`config.mk`:
```
export PLATFORM = ihp-sg13g2
export DESIGN_NAME = eth_rt_tx_arbiter
export DESIGN_NICKNAME = d
export VERILOG_FILES = /design/src/rtl/eth_rt_tx_arbiter.sv
export SDC_FILE = /design/constraint.sdc
export NUM_CORES = 1
export LEC_CHECK = 0
export ABC_AREA = 1
export CORE_UTILIZATION = 67
export CTS_BUF_LIST = sg13g2_buf_16
export CTS_CLUSTER_DIAMETER = 80
export DETAILED_ROUTE_END_ITERATION = 6
export DONT_BUFFER_PORTS = 1
export GPL_ROUTABILITY_DRIVEN = 0
export GPL_TIMING_DRIVEN = 0
export PLACE_DENSITY = 0.85
export SYNTH_ARGS = -nofsm -noshare
export SYNTH_HDL_FRONTEND = slang
export SYNTH_SLANG_ARGS = --single-unit
```
`constraint.sdc`:
```
create_clock -name clk -period 2.21 [get_ports clk]
set_input_delay 0.442 -clock clk [delete_from_list [all_inputs] [get_ports clk]]
set_output_delay 0.442 -clock clk [all_outputs]
set_load 0.005 [all_outputs]
```
`src/rtl/eth_rt_tx_arbiter.sv`:
```
// Round-robin arbiter for the real-time Ethernet TX path (resp vs. fwd) with interpacket gap
// and start/transfer watchdogs. Define ETH_TX_ARB_STATS_EN to add grant/timeout counters.
//
// state     | meaning
// IDLE      | waiting for a pending request while EthernetIO is idle
// START     | send_request high, waiting for send_busy to rise
// BUSY      | transfer in progress, transfer watchdog running
// WAIT_IDLE | transfer timed out, waiting for send_busy to drop
// GAP       | interpacket gap before the next grant
module eth_rt_tx_arbiter #(
    parameter int IPG_CYCLES    = 12,
    parameter int START_TIMEOUT = 255,
    parameter int TX_TIMEOUT    = 12000
) (
    input  logic        clk,
    input  logic        reset,
    input  logic        clear_errors,
    input  logic        req_resp,
    input  logic        req_fwd,
    input  logic        send_busy,
    output logic        send_request,
    output logic        is_forward,
    output logic [1:0]  gnt,
    output logic        tx_timeout_err,
    input  logic [15:0] reg_raddr,
    output logic [31:0] reg_rdata
);
    typedef enum logic [2:0] {
        IDLE      = 3'd0,
        START     = 3'd1,
        BUSY      = 3'd2,
        WAIT_IDLE = 3'd3,
        GAP       = 3'd4
    } state_t;

    localparam logic [15:0] IPG_LAST   = 16'(IPG_CYCLES - 1);
    localparam logic [15:0] START_LAST = 16'(START_TIMEOUT - 1);
    localparam logic [15:0] TX_LAST    = 16'(TX_TIMEOUT - 1);

    state_t      state, stateNext;
    logic [15:0] cnt, cntNext, cntInc;
    logic        pendResp, pendFwd, pendRespNext, pendFwdNext;
    logic        last, lastNext;      // 1 = fwd was granted last
    logic [1:0]  gntNext;
    logic        sendReqNext, isFwdNext, errNext;
    logic        grantEn, grantFwd, timeoutEv;

    assign cntInc   = (cnt == 16'hFFFF) ? cnt : cnt + 16'd1;
    assign grantFwd = pendFwd && (!pendResp || !last);

    always_comb begin
        stateNext   = state;
        cntNext     = cnt;
        gntNext     = gnt;
        sendReqNext = send_request;
        isFwdNext   = is_forward;
        lastNext    = last;
        grantEn     = 1'b0;
        timeoutEv   = 1'b0;
        case (state)
            IDLE: begin
                if ((pendResp || pendFwd) && !send_busy) begin
                    grantEn     = 1'b1;
                    gntNext     = grantFwd ? 2'b10 : 2'b01;
                    isFwdNext   = grantFwd;
                    lastNext    = grantFwd;
                    sendReqNext = 1'b1;
                    cntNext     = 16'd0;
                    stateNext   = START;
                end
            end
            START: begin
                if (send_busy) begin
                    sendReqNext = 1'b0;
                    cntNext     = 16'd0;
                    stateNext   = BUSY;
                end else if (cnt == START_LAST) begin
                    // aborted grant is dropped, not re-pended
                    sendReqNext = 1'b0;
                    timeoutEv   = 1'b1;
                    gntNext     = 2'b00;
                    cntNext     = 16'd0;
                    stateNext   = GAP;
                end else begin
                    cntNext = cntInc;
                end
            end
            BUSY: begin
                if (!send_busy) begin
                    gntNext   = 2'b00;
                    cntNext   = 16'd0;
                    stateNext = GAP;
                end else if (cnt == TX_LAST) begin
                    timeoutEv = 1'b1;
                    gntNext   = 2'b00;
                    stateNext = WAIT_IDLE;
                end else begin
                    cntNext = cntInc;
                end
            end
            WAIT_IDLE: begin
                if (!send_busy) begin
                    cntNext   = 16'd0;
                    stateNext = GAP;
                end
            end
            GAP: begin
                if (cnt == IPG_LAST) stateNext = IDLE;
                else                 cntNext   = cntInc;
            end
            default: stateNext = IDLE;
        endcase
        // a new pulse on the grant clock keeps the request pending
        pendRespNext = req_resp | (pendResp & ~(grantEn & ~grantFwd));
        pendFwdNext  = req_fwd  | (pendFwd  & ~(grantEn &  grantFwd));
        errNext      = timeoutEv | (tx_timeout_err & ~clear_errors);
    end

    always_ff @(posedge clk or negedge reset) begin
        if (!reset) begin
            state          <= IDLE;
            cnt            <= 16'd0;
            pendResp       <= 1'b0;
            pendFwd        <= 1'b0;
            last           <= 1'b0;
            gnt            <= 2'b00;
            send_request   <= 1'b0;
            is_forward     <= 1'b0;
            tx_timeout_err <= 1'b0;
        end else begin
            state          <= stateNext;
            cnt            <= cntNext;
            pendResp       <= pendRespNext;
            pendFwd        <= pendFwdNext;
            last           <= lastNext;
            gnt            <= gntNext;
            send_request   <= sendReqNext;
            is_forward     <= isFwdNext;
            tx_timeout_err <= errNext;
        end
    end

`ifdef ETH_TX_ARB_STATS_EN
    logic [7:0] numResp, numFwd, numTimeout;
    logic       unusedRaddr;

    // an increment on the clearing clock survives the clear
    always_ff @(posedge clk or negedge reset) begin
        if (!reset) begin
            numResp    <= 8'd0;
            numFwd     <= 8'd0;
            numTimeout <= 8'd0;
        end else begin
            numResp    <= (clear_errors ? 8'd0 : numResp)    + {7'd0, grantEn & ~grantFwd};
            numFwd     <= (clear_errors ? 8'd0 : numFwd)     + {7'd0, grantEn &  grantFwd};
            numTimeout <= (clear_errors ? 8'd0 : numTimeout) + {7'd0, timeoutEv};
        end
    end

    always_comb begin
        reg_rdata = 32'd0;
        if (reg_raddr[7:4] == 4'hb) begin
            case (reg_raddr[1:0])
                2'd0:    reg_rdata = 32'h4152_4254;
                2'd1:    reg_rdata = {8'd0, numTimeout, numFwd, numResp};
                2'd2:    reg_rdata = {24'd0, state, pendFwd, pendResp, last, gnt};
                default: reg_rdata = 32'd0;
            endcase
        end
    end

    assign unusedRaddr = ^{reg_raddr[15:8], reg_raddr[3:2]};
`else
    logic unusedRaddr;

    assign reg_rdata   = 32'd0;
    assign unusedRaddr = ^reg_raddr;
`endif

endmodule
```
==> impl_metrics.ini, run 1 <==
[cts]
cts-hold-fix-buffers = 0
cts_sinks = 26
clk_pin_slew_worst_paths_ns = 0.02
cts_setup_buffers = 0
root_buffer = buf_16
insertion_delay_ns = 0.13
htree_levels = 2
cts_buffers = 5
cts_resized = 0
cts_buffer_depth = 2
cts_tree = built

[grt]
use_metal3_pct = 11.6
grt_overflow = 0
track_usage_pct = 7.58
use_metal4_pct = 0
use_metal2_pct = 19.8
antenna_found_initial = 0
top_usage_layer = Metal2
grt_pass1_wl_mm = 9.17
grt_pass1_vias = 1533
grt_max_degree = 27

[floorplan]
num_rows = 17
nWellTaps = 0
io_pins = 59
floorplan.initialDensity_pct = 71.3
core_mm2 = 0.00435
fp.dieW_um = 103
die-area_mm2 = 0.0106
die_h_um = 103

[critical_path]
worstSetupStartpoint = cnt[2]
crit_path_end = cnt[10]
regToRegStartpoint = cnt[2]
critPathMaxStageDelay_ns = 0.34
worstReg2RegEnd = cnt[10]
arrival_ns = 1.53
startpoint_type = flop
worstPathMaxFanout = 8
cp_slowest_cell = nor3_1
reg2reg_depth = 8
end_kind = flop
path_cells = nand2_2 > nor3_1 > nand3_1 > nand2_1 > nor2_2 > buf_2 > buf_1 > o21ai_1
reg2reg_slack_ns = 0.67
cp.required_ns = 2.20
crit_type = flop to flop

[power]
power_density_mw_per_mm2 = 444
ir_drop_mv = 2.36
p_leak_nw = 67.7

[timing]
period_minus_slack_ns = 1.54
skew_ns = 0.00174
slew_headroom_pct = 84.7
setup_tns_ns = 0
min_period_over_period_pct = 69.6
max_slew.worst_pin.slew_ns = 0.384
grt_setup_unrepaired = no
finalSetupViolCount = 0
drv_slew = 0
final-hold-violation-count = 0
drv_fanout = 0
timing.fmax_ghz = 0.650

[final_layout]
nets = 318
stdcell_area_mm2 = 0.00357
antenna_cells = 0
area_growth_pct = 15.2
drive_above_1_share_pct = 4.73
final_util_pct = 82.1

[synth]
synth_area_leader_cell = dfrbpq_1
synth_area_per_cell_um2 = 12.1
ys.flop_type = dfrbpq_1
yosysMostFrequentCell = nand2_1
netlist_top_cells_count = nand2_1, buf_1, inv_1, nor2_1, dfrbpq_1
synthCells = 257
synth_cell_types = 22
seq_area_frac_synth_pct = 41.1
syn-cell-area_mm2 = 0.00310
synth-compound-area-share_pct = 11.9
synthXorXnorAreaFrac_pct = 0.937
synth_top_area_share_pct = 41.1
synth_comb_area_leader = simple AND/OR/NAND/NOR gates
synthSimpleGateAreaFrac_pct = 31.8
yosys_warnings = 1
synthMuxAreaShare_pct = 0
synth_seq_cells = 26
netlist_top_cells_area = dfrbpq_1, nand2_1, buf_1

[hold_path]
hp-start = gnt[0]
hp-class = flop to flop

[job]
drv_cap = 0

[detailed_routing]
via_per_inst = 5.13
drc = 0
ant_nets = 0
post_drt_wl_per_cell_um = 18.4
dr_total_vias = 1518
totalWireLength_mm = 5.45
drtIter0Drc = 72
detail_route.first_pass.iterations = 4

[placement]
port_buffers = 0
dpl-instance-area_mm2 = 0.00333
dpl.hpwl_mm = 4.24

[outcome]
status = finished, final reports clean
## cells by family (layout without fill, tap and decap cells)
logic type      count (synthesis)  in the layout
compound gates                 39             39
flops                          26             26
simple gates                  121            121
xor+xnor                        2              2
other cells                     1             32
buf+inv                        68             76
## routing by layer
metal | share of wire, % | wire, um | vias up
Metal1 | - | - | 849
Metal4 | 1.8 | 97 | 0
Metal2 | 53 | 2900 | 649
Metal3 | 45 | 2460 | 20
Metal5 | 0 | 0 | -
## registers in the layout, summed over array words and instances (netlist names)
signal / flops
cnt: 16
state: 3
gnt: 2
last: 1
pendFwd: 1
pendResp: 1
send_request: 1
tx_timeout_err: 1
## worst min path at each step
stage	end	slack [ns]	cells past startpoint
2_1_floorplan	gnt[0]	0.27	2
3_3_place_gp	gnt[0]	0.30	2
3_5_place_dp	gnt[0]	0.31	2
4_1_cts	gnt[0]	0.32	2
5_1_grt	last	0.33	2
6_report	gnt[0]	0.31	2
## critical path: cells and delay by family (launching register included)
family	cells	cell delay, ns
flip-flops	1	0.23
AO/OA/AOI/OAI	1	0.14
buffers and inverters	2	0.26
AND/OR/NAND/NOR	5	0.77
## placed cells by master (no fill, tap or decap)
master and count:
nand2_1 50, inv_1 35, buf_1 34, nor2_1 32
tielo 32, dfrbpq_1 26, o21ai_1 22, nand3_1 18
a21oi_1 12, nor2b_1 6, buf_16 5, a21o_1 3
nor3_1 3, nor2_2 3, nand2_2 2, a22oi_1 2
nor3_2 2, nand3b_1 2, nand4_1 2, xnor2_1 2
nor4_1 1, buf_2 1, inv_2 1
## per-stage QoR
| stage | power, mW | hold WS [ns] | setup slack, ns | cells |
|---|---|---|---|---|
| 6_report | 1.58 | 0.308 | 0.672 | 296 |
| 5_1_grt | 1.66 | 0.331 | 0.486 | 296 |
| 4_1_cts | 1.59 | 0.315 | 0.675 | 296 |
| 3_5_place_dp | 1.11 | 0.309 | 0.697 | 289 |
| 3_3_place_gp | 1.10 | 0.296 | 0.756 | 288 |
| 2_1_floorplan | 1.03 | 0.274 | 0.951 | 288 |
## power by group
part / switching [mW] / total [mW] / internal, mW
sequential: 0.0420 / 0.783 / 0.741
clock: 0.137 / 0.469 / 0.332
combinational: 0.224 / 0.331 / 0.106
## final cells by class
class	count	area [um^2]
plain buffers	34	249
multi-input cells	162	1380
inverters	34	187
tie cells	32	232
clock buffers	5	227
flip-flops and latches	26	1270
clock inverters	2	10.9
repair buffers	1	7.26
fillers	189	780
Note: power is estimated with default switching activity, not from simulation.
==> run 2, diff against run 1 <==
--- a/config.mk
+++ b/config.mk
@@ -6,14 +6,14 @@
 export NUM_CORES = 1
 export LEC_CHECK = 0
 export ABC_AREA = 1
-export CORE_UTILIZATION = 67
+export CORE_UTILIZATION = 56
 export CTS_BUF_LIST = sg13g2_buf_16
 export CTS_CLUSTER_DIAMETER = 80
 export DETAILED_ROUTE_END_ITERATION = 6
 export DONT_BUFFER_PORTS = 1
 export GPL_ROUTABILITY_DRIVEN = 0
 export GPL_TIMING_DRIVEN = 0
-export PLACE_DENSITY = 0.85
+export PLACE_DENSITY = 0.76
 export SYNTH_ARGS = -nofsm -noshare
 export SYNTH_HDL_FRONTEND = slang
 export SYNTH_SLANG_ARGS = --single-unit
==> constraint.sdc (replaced) <==
create_clock -name clk -period 1.3 [get_ports clk]
set_input_delay 0.26 -clock clk [delete_from_list [all_inputs] [get_ports clk]]
set_output_delay 0.26 -clock clk [all_outputs]
set_load 0.005 [all_outputs]
==> run 2 against run 1 <==
Clock power is 70% higher; core utilization decreased by 9.4 points; critical path depth up 3; via count up 9.7%; clock skew fell by 0.00082 ns; critical path type unchanged; highest routed layer unchanged.
==> impl_metrics.ini, run 2 (synthesis results as in run 1) <==
[job]
drv_cap = 0

[grt]
grt_overflow = 0
use_metal2_pct = 18.1
use_metal4_pct = 0
use_metal3_pct = 9.92
grt_pass1_wl_mm = 9.24
antenna_found_initial = 0
grt_max_degree = 27
track_usage_pct = 6.73
top_usage_layer = Metal2
grt_pass1_vias = 1565

[critical_path]
startpoint_type = flop
worstSetupStartpoint = cnt[1]
worstReg2RegEnd = cnt[14]
reg2reg_depth = 11
reg2reg_slack_ns = 0.04
arrival_ns = 1.28
crit_type = flop to flop
cp.required_ns = 1.32
worstPathMaxFanout = 4
regToRegStartpoint = cnt[1]
end_kind = flop

[final_layout]
largest_reg_flops = 16
fillers = 257
top_register = cnt
layout_common_cells = buf_1, nand2_1, inv_1
nets = 341
final_common_cell = buf_1
area_growth_pct = 24.5
drive_above_1_share_pct = 14.4
antenna_cells = 0
final_util_pct = 72.7
reg.largest.list = cnt: 16 flops, state: 3 flops, gnt: 2 flops

[detailed_routing]
totalWireLength_mm = 5.94
dr_total_vias = 1666
drtIter0Drc = 104
via_per_inst = 5.22
ant_nets = 0
post_drt_wl_per_cell_um = 18.6
detail_route.first_pass.iterations = 4
drc = 0

[floorplan]
die-area_mm2 = 0.0120
num_rows = 19
die_h_um = 109
floorplan.initialDensity_pct = 58.4
nWellTaps = 0
core_mm2 = 0.00531
fp.dieW_um = 109
io_pins = 59

[power]
ir_drop_mv = 9.01
p_leak_nw = 111
power_density_mw_per_mm2 = 727

[timing]
skew_ns = 0.000921
min_period_over_period_pct = 97.3
period_minus_slack_ns = 1.26
max_slew.worst_pin.slew_ns = 0.171
final-hold-violation-count = 0
drv_slew = 0
drv_fanout = 0
finalSetupViolCount = 0
grt_setup_unrepaired = yes
hold_slack_ns = 0.222
slew_headroom_pct = 93.2
timing.fmax_ghz = 0.791

[placement]
port_buffers = 0
dpl.hpwl_mm = 4.22

[cts]
cts_buffers = 5
htree_levels = 2
cts_tree = built
cts_sinks = 26
cts_buffer_depth = 2
root_buffer = buf_16
clk_pin_slew_worst_paths_ns = 0.02
cts-hold-fix-buffers = 0
insertion_delay_ns = 0.14

[hold_path]
hp-class = input port to async pin

[outcome]
status = finished, final reports clean
==> run 2: timing repair <==
item | 4_1_cts | 5_1_grt
setup endpoints to repair | 19 | 19
gates cloned | 0 | 0
setup buffers | 9 | 14
resized for setup | 6 | 27
pin swaps | 6 | 14
==> run 2: critical path, stage by stage, from the launching register on <==
cell,delay [ns]
dfrbpq_2,0.20
nand2_2,0.07
nor2_2,0.08
nand3_1,0.14
nor3_2,0.13
nand3_1,0.16
buf_1,0.10
nor2b_1,0.06
nand2_1,0.07
nand2_1,0.04
nand2_1,0.05
nor2b_1,0.04
==> run 2: per-layer routing <==
layer	up-vias	wire length (um)
Metal5	-	0
Metal4	0	201
Metal3	52	2520
Metal2	717	3210
Metal1	897	-
==> run 2: final cells by class <==
type	instances	area (um^2)	share of cell area (%)
clock inverters	2	10.9	0.282
flip-flops and latches	26	1290	33.5
inverters	34	192	4.99
repair buffers	24	198	5.13
clock buffers	5	227	5.88
plain buffers	34	250	6.49
tie cells	32	232	6.02
multi-input cells	162	1450	37.7
==> run 2: report_power, final <==
group | total (mW) | switching (mW) | internal (mW)
Sequential | 1.35 | 0.0764 | 1.27
Combinational | 0.658 | 0.426 | 0.232
Clock | 0.798 | 0.233 | 0.565
==> run 2: how the worst max path moves through the flow <==
stage / end / slack, ns / depth (start not counted)
final: cnt[14] / 0.04 / 11
after global routing: cnt[14] / -0.09 / 11
after CTS: cnt[2] / 0.003 / 8
after detailed placement: cnt[0] / -0.22 / 8
after global placement: cnt[13] / -0.13 / 9
after floorplan: cnt[5] / 0.13 / 8
==> run 2: per-stage QoR <==
step                      TNS (ns)  power [mW]  instances  instance area, um^2  worst slack [ns]
after floorplan                  0        1.75        288                 3320             0.126
after global placement       -1.47        1.88        288                 3320            -0.125
after detailed placement     -2.37        1.89        289                 3330            -0.222
after CTS                        0        2.72        305                 3650           0.00275
after global routing        -0.224        2.93        319                 3860           -0.0926
final                            0        2.80        319                 3860            0.0355
==> run 3, diff against run 2 <==
--- a/config.mk
+++ b/config.mk
@@ -6,14 +6,14 @@
 export NUM_CORES = 1
 export LEC_CHECK = 0
 export ABC_AREA = 1
-export CORE_UTILIZATION = 56
+export CORE_UTILIZATION = 63
 export CTS_BUF_LIST = sg13g2_buf_16
 export CTS_CLUSTER_DIAMETER = 80
 export DETAILED_ROUTE_END_ITERATION = 6
 export DONT_BUFFER_PORTS = 1
 export GPL_ROUTABILITY_DRIVEN = 0
 export GPL_TIMING_DRIVEN = 0
-export PLACE_DENSITY = 0.76
+export PLACE_DENSITY = 0.82
 export SYNTH_ARGS = -nofsm -noshare
 export SYNTH_HDL_FRONTEND = slang
 export SYNTH_SLANG_ARGS = --single-unit
==> constraint.sdc (replaced) <==
create_clock -name clk -period 1.17 [get_ports clk]
set_input_delay 0.234 -clock clk [delete_from_list [all_inputs] [get_ports clk]]
set_output_delay 0.234 -clock clk [all_outputs]
set_load 0.005 [all_outputs]
==> run 3 against run 2 <==
The run now ends with negative setup slack unresolved; register-to-register slack got worse by 0.22 ns; sequential cell count unchanged; clock-buffer cell count did not move; critical path depth is 1 lower; non-clock buffer count is 28 higher; maximum frequency is 6.4% lower; routed wire length up 24%; highest routed layer is now Metal5.
==> impl_metrics.ini, run 3 (synthesis results as in run 1) <==
[outcome]
status = finished, violations left
violations = negative setup slack

[timing]
finalSetupViolCount = 21
final-hold-violation-count = 0
period_minus_slack_ns = 1.35
min_period_over_period_pct = 115
setup_tns_ns = -2.53
drv_fanout = 0
skew_ns = 0.00295
drv_slew = 0
max_slew.worst_pin.slew_ns = 0.243
grt_setup_unrepaired = yes
timing.fmax_ghz = 0.740
slew_headroom_pct = 90.3
hold_slack_ns = 0.195
setup_slack_ns = -0.181

[detailed_routing]
top_layer = Metal5
drc = 0
drtIter0Drc = 213
wl_metal3_mm = 2.90
detail_route.first_pass.iterations = 4
dr_total_vias = 1976
totalWireLength_mm = 7.37
wl_metal4_um = 677
via_per_inst = 5.69
ant_nets = 0
post_drt_wl_per_cell_um = 21.2
wl_metal2_mm = 3.78

[job]
drv_cap = 0

[final_layout]
stdcell_area_mm2 = 0.00415
nets = 369
antenna_cells = 0
final_common_cell = buf_1
top_register = cnt
drive_above_1_share_pct = 21.0
final_util_pct = 87.7
reg.largest.list = cnt: 16 flops, state: 3 flops, gnt: 2 flops
area_growth_pct = 34.1
layout_common_cells = buf_1, nand2_1, inv_1, tielo, o21ai_1
largest_reg_flops = 16

[critical_path]
startpoint_type = flop
crit_type = flop to flop
arrival_ns = 1.35
worstPathMaxFanout = 8
worstSetupStartpoint = cnt[1]
regToRegStartpoint = cnt[1]
end_kind = flop
cp.required_ns = 1.17
reg2reg_depth = 10

[grt]
track_usage_pct = 8.69
grt_pass1_vias = 1742
grt_max_degree = 27
grt_overflow = 0
antenna_found_initial = 0
grt_pass1_wl_mm = 10.5

[cts]
cts_sinks = 26
cts_buffers = 5
htree_levels = 2
cts_tree = built
insertion_delay_ns = 0.14
cts-hold-fix-buffers = 0
cts_buffer_depth = 2
clk_pin_slew_worst_paths_ns = 0.02
root_buffer = buf_16

[power]
power_density_mw_per_mm2 = 768
p_sw_uw = 863
internal_power_mw = 2.33
p_leak_nw = 70.3
power_frac_comb_pct = 24.9
clockPowerShare_pct = 28.0
power_frac_seq_pct = 47.1
ir_drop_mv = 13.4
sw_frac_of_total_pct = 27.1

[floorplan]
die_h_um = 105
floorplan.initialDensity_pct = 65.4
io_pins = 59
num_rows = 18
core_mm2 = 0.00474
nWellTaps = 0
fp.dieW_um = 105
die-area_mm2 = 0.0111

[hold_path]
worstHoldPathCells = 1
hp-class = input port to flop
hp-start = req_resp

[placement]
dpl-instance-area_mm2 = 0.00333
dpl.hpwl_mm = 4.06
port_buffers = 0
==> run 3: power by group through the flow <==
| stage | Sequential, mW | Combinational [mW] | Clock [mW] |
|---|---|---|---|
| final | 1.50 | 0.794 | 0.894 |
| after global placement | 1.49 | 0.580 | 0 |
| after floorplan | 1.47 | 0.480 | 0 |
| after detailed placement | 1.49 | 0.595 | 0 |
| after CTS | 1.50 | 0.680 | 0.896 |
| after global routing | 1.52 | 0.874 | 0.934 |
==> run 3: per-layer routing <==
layer | up-vias | track usage, %
Metal1 | 955 | -
Metal5 | - | 0
Metal2 | 879 | 23.3
Metal4 | 2 | 1.21
Metal3 | 140 | 11.9
==> run 3: path summary, 6_finish.rpt <==
| kind | end | slack [ns] |
|---|---|---|
| setup / recovery | cnt[4] | -0.18 |
| hold / removal | pendResp | 0.19 |
| setup reg to reg | cnt[4] | -0.18 |
| hold reg to reg | last | 0.31 |
| max in group asynchronous | tx_timeout_err | 0.95 |
| min in group asynchronous | cnt[7] | 0.20 |
==> run 3: what timing repair did <==
action	CTS	global route
setup buffers	38	23
gates resized for setup	32	28
endpoints found under the setup margin	19	22
pin swaps	18	19
==> run 3: cell type report <==
class                      count  area (um^2)
sequential                    26         1300
fill                         157          581
clock inverter                 2         10.9
clock buffer                   5          227
inverter                      34          196
buffer                        34          250
multi-input combinational    162         1510
tie                           32          232
timing repair buffer          52          425
==> run 3: worst max-delay path: stages (launching register included) <==
cell	delay, ns
dfrbpq_2	0.19
nand2_2	0.06
buf_1	0.09
buf_1	0.09
nor3_2	0.15
nand3_1	0.17
nand2_1	0.09
nor2_2	0.08
buf_2	0.10
buf_8	0.09
o21ai_1	0.10
==> run 3: through the flow <==
stage          power [mW]  instances  worst slack, ns
2_1_floorplan        1.95        288           0.0137
3_3_place_gp         2.07        288           -0.210
3_5_place_dp         2.09        289           -0.296
4_1_cts              3.07        333          -0.0671
5_1_grt              3.32        347           -0.258
6_report             3.19        347           -0.181
